**src/rtl/beat_judge.sv**
```systemverilog
// rtl/beat_judge.sv - judges each beat window as PERFECT, GOOD or MISS and keeps score, combo and lives
module beat_judge #(
    parameter int LIVES      = 3,
    parameter int SCORE_W    = 8,
    parameter int PERFECT_TH = 2
) (
    input  logic               clk,
    input  logic               INIT,
    input  logic               gameState,
    input  logic               window,
    input  logic [3:0]         remain,
    input  logic [3:0]         target,
    input  logic [3:0]         keys,
    output logic               hit,
    output logic               perfect,
    output logic               miss,
    output logic [SCORE_W-1:0] score,
    output logic [3:0]         combo,
    output logic [1:0]         lives,
    output logic               game_over
);

    typedef enum logic [1:0] {IDLE, ARMED, DONE, OVER} state_t;

    state_t             state;
    logic               window_d;
    logic [3:0]         keys_d;
    logic [3:0]         press;
    logic               win_rise;
    logic               win_fall;
    logic               early;
    logic               judge_hit;
    logic               judge_miss;
    logic [SCORE_W:0]   sum;
    logic [SCORE_W-1:0] score_next;

    // Edge detection, grading and the hit/miss decision for the current cycle
    always_comb begin
        press      = keys & ~keys_d;
        win_rise   = window & ~window_d;
        win_fall   = ~window & window_d;
        early      = (remain >= 4'(PERFECT_TH));
        // early hits add 2, late hits add 1; the extra top bit catches overflow
        sum        = {1'b0, score} + {{(SCORE_W-1){1'b0}}, early, ~early};
        score_next = sum[SCORE_W] ? {SCORE_W{1'b1}} : sum[SCORE_W-1:0];
        judge_hit  = 1'b0;
        judge_miss = 1'b0;
        if (gameState && (state == ARMED)) begin
            if (press != 4'b0000) begin
                judge_hit  = (press == target);
                judge_miss = (press != target);
            end else if (win_fall) begin
                judge_miss = 1'b1;
            end
        end
    end

    // Judging FSM with registered pulses, score, combo and lives
    always_ff @(posedge clk) begin
        if (INIT) begin
            state     <= IDLE;
            hit       <= 1'b0;
            perfect   <= 1'b0;
            miss      <= 1'b0;
            score     <= '0;
            combo     <= 4'd0;
            lives     <= 2'(LIVES);
            game_over <= 1'b0;
            window_d  <= 1'b0;
            keys_d    <= keys;
        end else begin
            window_d <= window;
            keys_d   <= keys;
            hit      <= 1'b0;
            perfect  <= 1'b0;
            miss     <= 1'b0;
            if (gameState) begin
                case (state)
                    IDLE:    if (win_rise) state <= ARMED;
                    ARMED:   if (judge_hit || judge_miss) state <= win_fall ? IDLE : DONE;
                    DONE:    if (win_fall) state <= IDLE;
                    default: state <= OVER;
                endcase
            end
            if (judge_hit) begin
                hit     <= 1'b1;
                perfect <= early;
                score   <= score_next;
                if (combo != 4'hf) combo <= combo + 4'd1;
            end
            if (judge_miss) begin
                miss  <= 1'b1;
                combo <= 4'd0;
                if (lives != 2'd0) lives <= lives - 2'd1;
                // last life gone: overrides the IDLE/DONE choice above
                if (lives <= 2'd1) begin
                    game_over <= 1'b1;
                    state     <= OVER;
                end
            end
        end
    end

endmodule
```
**config.mk**
```make
export PLATFORM = ihp-sg13g2
export DESIGN_NAME = beat_judge
export DESIGN_NICKNAME = d
export VERILOG_FILES = /design/src/rtl/beat_judge.sv
export SDC_FILE = /design/constraint.sdc
export NUM_CORES = 1
export LEC_CHECK = 0
export BUFFER_PORTS_ARGS = -buffer_cell sg13g2_buf_2
export CAP_MARGIN = 20
export CORE_ASPECT_RATIO = 1.1
export CORE_MARGIN = 20
export CORE_UTILIZATION = 45
export DETAILED_ROUTE_END_ITERATION = 8
export MAX_ROUTING_LAYER = Metal4
export PLACE_DENSITY_LB_ADDON = 0.12
export SLEW_MARGIN = 20
export SYNTH_ARGS = -nofsm -noshare
export SYNTH_HDL_FRONTEND = slang
export SYNTH_SLANG_ARGS = --single-unit
```
**constraint.sdc**
```tcl
create_clock -name clk -period 1.57 [get_ports clk]
set_input_delay 0.2355 -clock clk [delete_from_list [all_inputs] [get_ports clk]]
set_output_delay 0.2355 -clock clk [all_outputs]
set_load 0.05 [all_outputs]
```
---- Word level (Yosys, flattened, before mapping) ----
Cells that the tools add are included.
storage, ports and cells
  logic and storage cells ................. 54
  flip-flop bits (word level) ............. 25
  input port bits ......................... 16
  output and inout bits ................... 18
operators by class
  mux-type cells .......................... 16
  bitwise gates (word level) .............. 8
  $add $sub $neg .......................... 3
  reductions and logical operators ........ 10
  equal/unequal tests ..................... 5
  magnitude comparators ................... 2
operators by type and width
  operator                                                         number
  2-to-1 mux 2 bit                                                 7
  adder 8 x 2 -> 9 bit                                             1
  2-to-1 mux 8 bit                                                 1
  2-to-1 mux 1 bit                                                 7
  one-hot mux 2 bit (3 select lines)                               1
  AND reduction 2 bit                                              3
  adder 4 x 1 -> 4 bit (second input constant)                     1
  AND 4 bit                                                        1
  equality test 4 bit                                              1
  >= comparator 4 x 2 -> 1 bit (second input constant)             1
  inequality test 4 bit                                            1
  inequality test 4 bit (second input constant)                    1
  inverter 1 bit                                                   4
  inverter 4 bit                                                   1
  nonzero test 4 bit                                               1
  OR reduction 2 bit                                               2
  AND 1 bit                                                        2
  equality test 2 x 1 -> 1 bit (second input constant)             1
  equality test 2 bit (second input constant)                      1
  less-or-equal comparator 2 x 1 -> 1 bit (second input constant)  1
  zero test 2 bit                                                  1
  nonzero test 2 bit                                               1
  subtractor 2 x 1 -> 2 bit (second input constant)                1
  logical AND 1 bit                                                1
  logical OR 1 bit                                                 1

---- Depth between registers and ports, before layout ----
  depth after elaboration ................. 11
  depth in mapped cells ................... 7
  depth with buffers taken out ............ 6

---- Least setup slack after synthesis ----
OpenSTA, ideal clock, no wires.
  path kind ............................... input -> register
  from .................................... input port keys[1]
  to ...................................... register combo[1]
  setup slack ............................. 0.371 ns
  arrival time ............................ 1.072 ns
  cell stages on the path ................. 7
  data required time ...................... 1.443 ns
  path through ............................ nor2b_2 > xnor2_1 > nand4_1 > buf_4 > mux2_2 > a21o_2 > nor3_2
between the ends
  cells in the longest elaborated chain, start to end .. 5
  elaborated cells between the ends (all ways) .. 10
RTL lines
  item                                                                               RTL line  RTL
  start: declaration                                                                 13        input logic [3:0] keys,
  AND 4 bit (*)                                                                      39        press = keys & ~keys_d;
  equality test 4 bit, or another cell as far along                                  50        judge_hit = (press == target);
  2-to-1 mux 1 bit                                                                   49        if (press != 4'b0000) begin
  2-to-1 mux 1 bit                                                                   48        if (gameState && (state == ARMED)) begin
  AND reduction 2 bit (no source line) / OR reduction 2 bit (equally long branches)  n/a
  end signal: assignment                                                             89        if (combo != 4'hf) combo <= combo + 4'd1;
  end: declaration                                                                   18        output logic [3:0] combo,
Mark *: on every way between the ends. The rest lies on a longest branch, timed or not.
A chain may end at the register's enable or synchronous reset.

---- Final worst setup path ----
  from .................................... register keys_d[3]
  to ...................................... register score[5]
between the ends
  cells in the longest elaborated chain, start to end .. 5
  elaborated cells between the ends (all ways) .. 6
RTL lines
  item                                                              RTL line  RTL
  start: declaration                                                27        logic [3:0] keys_d;
  start signal: assignment                                          70        keys_d <= keys;
  start signal: assignment                                          73        keys_d <= keys;
  inverter 4 bit (*)                                                39
  AND 4 bit (*)                                                     39
  equality test 4 bit / nonzero test 4 bit (equally long branches)  50, 49
  2-to-1 mux 1 bit (*)                                              49
  2-to-1 mux 1 bit (*)                                              48
  end signal: assignment                                            88        score <= score_next;
  end: declaration                                                  17        output logic [SCORE_W-1:0] score,
Marks and branches as above.

==> results.json <==
{
  "status": "finished, final reports clean",
  "ys_seq_area_share_pct": 53.1,
  "synthCells": 131,
  "synthXorXnorAreaFrac_pct": 5.04,
  "yosys_warnings": 1,
  "final_common_cell": "buf_2",
  "cts_resized": 0,
  "fin_crit_ns": 1.33,
  "io_buffers": 32,
  "grt_pass1_wl_um": 6390,
  "crit_slowest_cell": "nand4_1",
  "arrival_ns": 1.39,
  "slew_headroom_pct": 91.3,
  "tap_cells": 0,
  "power_mw": 1.20,
  "required_ns": 1.63,
  "num_vias": 1037,
  "initial_core_util_pct": 47.4,
  "power_density_nw_per_um2": 420,
  "maxCapViolations": 0,
  "numCtsBuffers": 5,
  "dieHeight_um": 115,
  "cpLargestDelayFamily": "simple AND/OR/NAND/NOR gates",
  "crit_path_max_incr_delay_ns": 0.21,
  "core_area_um2": 4860,
  "hold_slack_ns": 0.129,
  "power_leakage_nw": 134,
  "drv_fanout": 0,
  "routedWlPerCell_um": 20.4,
  "r2r_start": "keys_d[3]",
  "metal2Wirelength_um": 2340,
  "clkSinkCount": 25,
  "skew_ns": 0.00376,
  "hold_depth": 1,
  "min-delay-start": "keys[0]",
  "finalHoldViolCount": 0,
  "synth_comb_area_leader": "simple AND/OR/NAND/NOR gates",
  "finalWirelength_um": 4000,
  "routed_via_density": 5.29,
  "drive_above_1_share_pct": 26.0,
  "antenna_cells": 0,
  "synth.mux.area_fraction_pct": 0.866,
  "reg2regPathDepth": 7,
  "startpoint_type": "flop",
  "clock_latency_ns": 0.20,
  "ys_ff_latch": 25,
  "post-route-util_pct": 58.8,
  "rsz0062_at_grt": "no",
  "multi_input_area_um2": 1010,
  "hpwlAfterDp_um": 3270,
  "wl_metal3_um": 1620,
  "synth.avg_cell_area_um2": 17.6,
  "dieArea_um2": 12500,
  "max_freq_mhz": 752,
  "synth-compound-area-share_pct": 9.28,
  "row_count": 19,
  "cts_tree": "done",
  "postCtsSetupBuffers": 0,
  "mostFrequentLayoutCells": "32 x buf_2, 25 x dfrbpq_1, 25 x tiehi, 11 x a21oi_1, 9 x inv_1",
  "globalplace.congestion": 0.635,
  "drv_slew": 0,
  "antenna_found_initial": 0,
  "synthSimpleGateAreaFrac_pct": 28.7,
  "final_nets": 211,
  "drt-pass1-iter-count": 4,
  "tightest_slew_ns": 0.217,
  "crit_path_end_kind": "flop",
  "path_buf_inv": 1,
  "io_pins": 34,
  "clockBufferDepth": 2,
  "die_w_um": 108,
  "grt_usage_pct": 6.74,
  "area_growth_syn_to_layout_pct": 24.0,
  "dr.first_iter.drc_count": 29,
  "crit_start": "keys_d[3]",
  "r2r_setup_slack_ns": 0.24,
  "timing.final.crit_share_pct": 84.7,
  "ant_nets": 0,
  "regArea_um2": 1220,
  "tns_ns": 0,
  "htreeDepth": 2,
  "path_cells": "nor2b_2, xnor2_1, nand4_1, buf_1, nor2_2, nand3_1, o21ai_1",
  "cts-root-buf": "buf_4",
  "grt_pass1_vias": 1041,
  "clkTransAtPathRegs_ns": 0.05,
  "fill_cells": 285,
  "finalSetupViolCount": 0,
  "grt_overflow": 0,
  "reg2reg_to": "score[5]",
  "syn_area_um2": 2310,
  "ir_drop_mv": 3.07,
  "metal4_length_um": 42,
  "grt_max_degree": 9,
  "crit_type": "flop to flop",
  "whs_endpoint": "keys_d[0]",
  "path_max_fanout": 7,
  "cts_hold_buf": 0,
  "synth_cell_types": 29,
  "post-route-drc-count": 0,
  "hold_path.class": "input pin to flop"
}
cell usage after synthesis:
cell      count  area, µm²
a21oi_1      11       99.8
buf_4         1       14.5
or3_1         1       12.7
and4_1        3       43.5
nor3_2        4       65.3
tiehi         1       7.26
and2_1        5       45.4
inv_1         6       32.7
nor2_2        2       21.8
dfrbpq_1     25       1220
mux2_2        1       20.0
nor2_1        8       58.1
nor4_2        1       21.8
nand2_1       5       36.3
buf_1         2       14.5
nand4_1       2       21.8
a22oi_1       3       32.5
o21ai_1       6       54.4
nor2b_1       7       63.5
nor2b_2       5       63.5
and3_1        2       25.4
nand3_1       7       63.5
nor4_1        1       10.9
or2_1         3       27.2
a21o_1        1       12.7
xnor2_1       8        116
nand2b_1      1       9.07
a21o_2        1       14.5
nor3_1        8       72.6
cells by family (layout without fill, tap and decap cells):
family / Yosys count / after routing
other: 1 / 25
muxes: 1 / 1
and+or+nand+nor: 65 / 65
AOI/OAI and AO/OA: 22 / 22
xor gates and xnor gates: 8 / 8
buffers and inverters: 9 / 50
DFF: 25 / 25
power breakdown:
part / total, mW / internal [mW] / switching (mW)
clock: 0.261 / 0.123 / 0.138
sequential: 0.864 / 0.860 / 0.00464
combinational: 0.0749 / 0.0325 / 0.0423
total: 1.20 / 1.02 / 0.185
how the worst max path moves through the flow:
stage / end / depth (start not counted) / slack, ns
CTS: score[5] / 7 / 0.25
global placement: score[5] / 8 / 0.12
global route: score[4] / 7 / 0.1
detailed placement: score[5] / 8 / 0.09
finish: score[5] / 7 / 0.24
floorplan: combo[1] / 7 / 0.37
flip-flops by register name (all words and copies together) (netlist names):
name and cells:
perfect 1, hit 1, lives 2, game_over 1
state 2, score 8, window_d 1, combo 4
miss 1, keys_d 4
routing by layer:
| layer | GRT usage, % | share of wire [%] | up-vias |
|---|---|---|---|
| Metal4 | 0 | 1.1 | 0 |
| Metal2 | 13.8 | 58 | 445 |
| Metal5 | - | 0 | - |
| Metal1 | - | - | 578 |
| Metal3 | 6.50 | 40 | 14 |
final cells by class:
| type | count | area share, % |
|---|---|---|
| multi-input cells | 96 | 35.4 |
| clock buffers | 5 | 2.54 |
| clock inverters | 3 | 0.571 |
| tie cells | 25 | 6.35 |
| flip-flops and latches | 25 | 42.8 |
| inverters | 6 | 1.14 |
| repair buffers | 36 | 11.2 |
per-stage QoR:
stage | instances | worst slack [ns] | instance area (µm²)
6_report | 196 | 0.240 | 2860
5_1_grt | 196 | 0.0953 | 2860
4_1_cts | 196 | 0.248 | 2860
3_5_place_dp | 188 | 0.0893 | 2770
3_3_place_gp | 188 | 0.125 | 2770
2_1_floorplan | 155 | 0.371 | 2480
(Power assumes the default switching activity.)
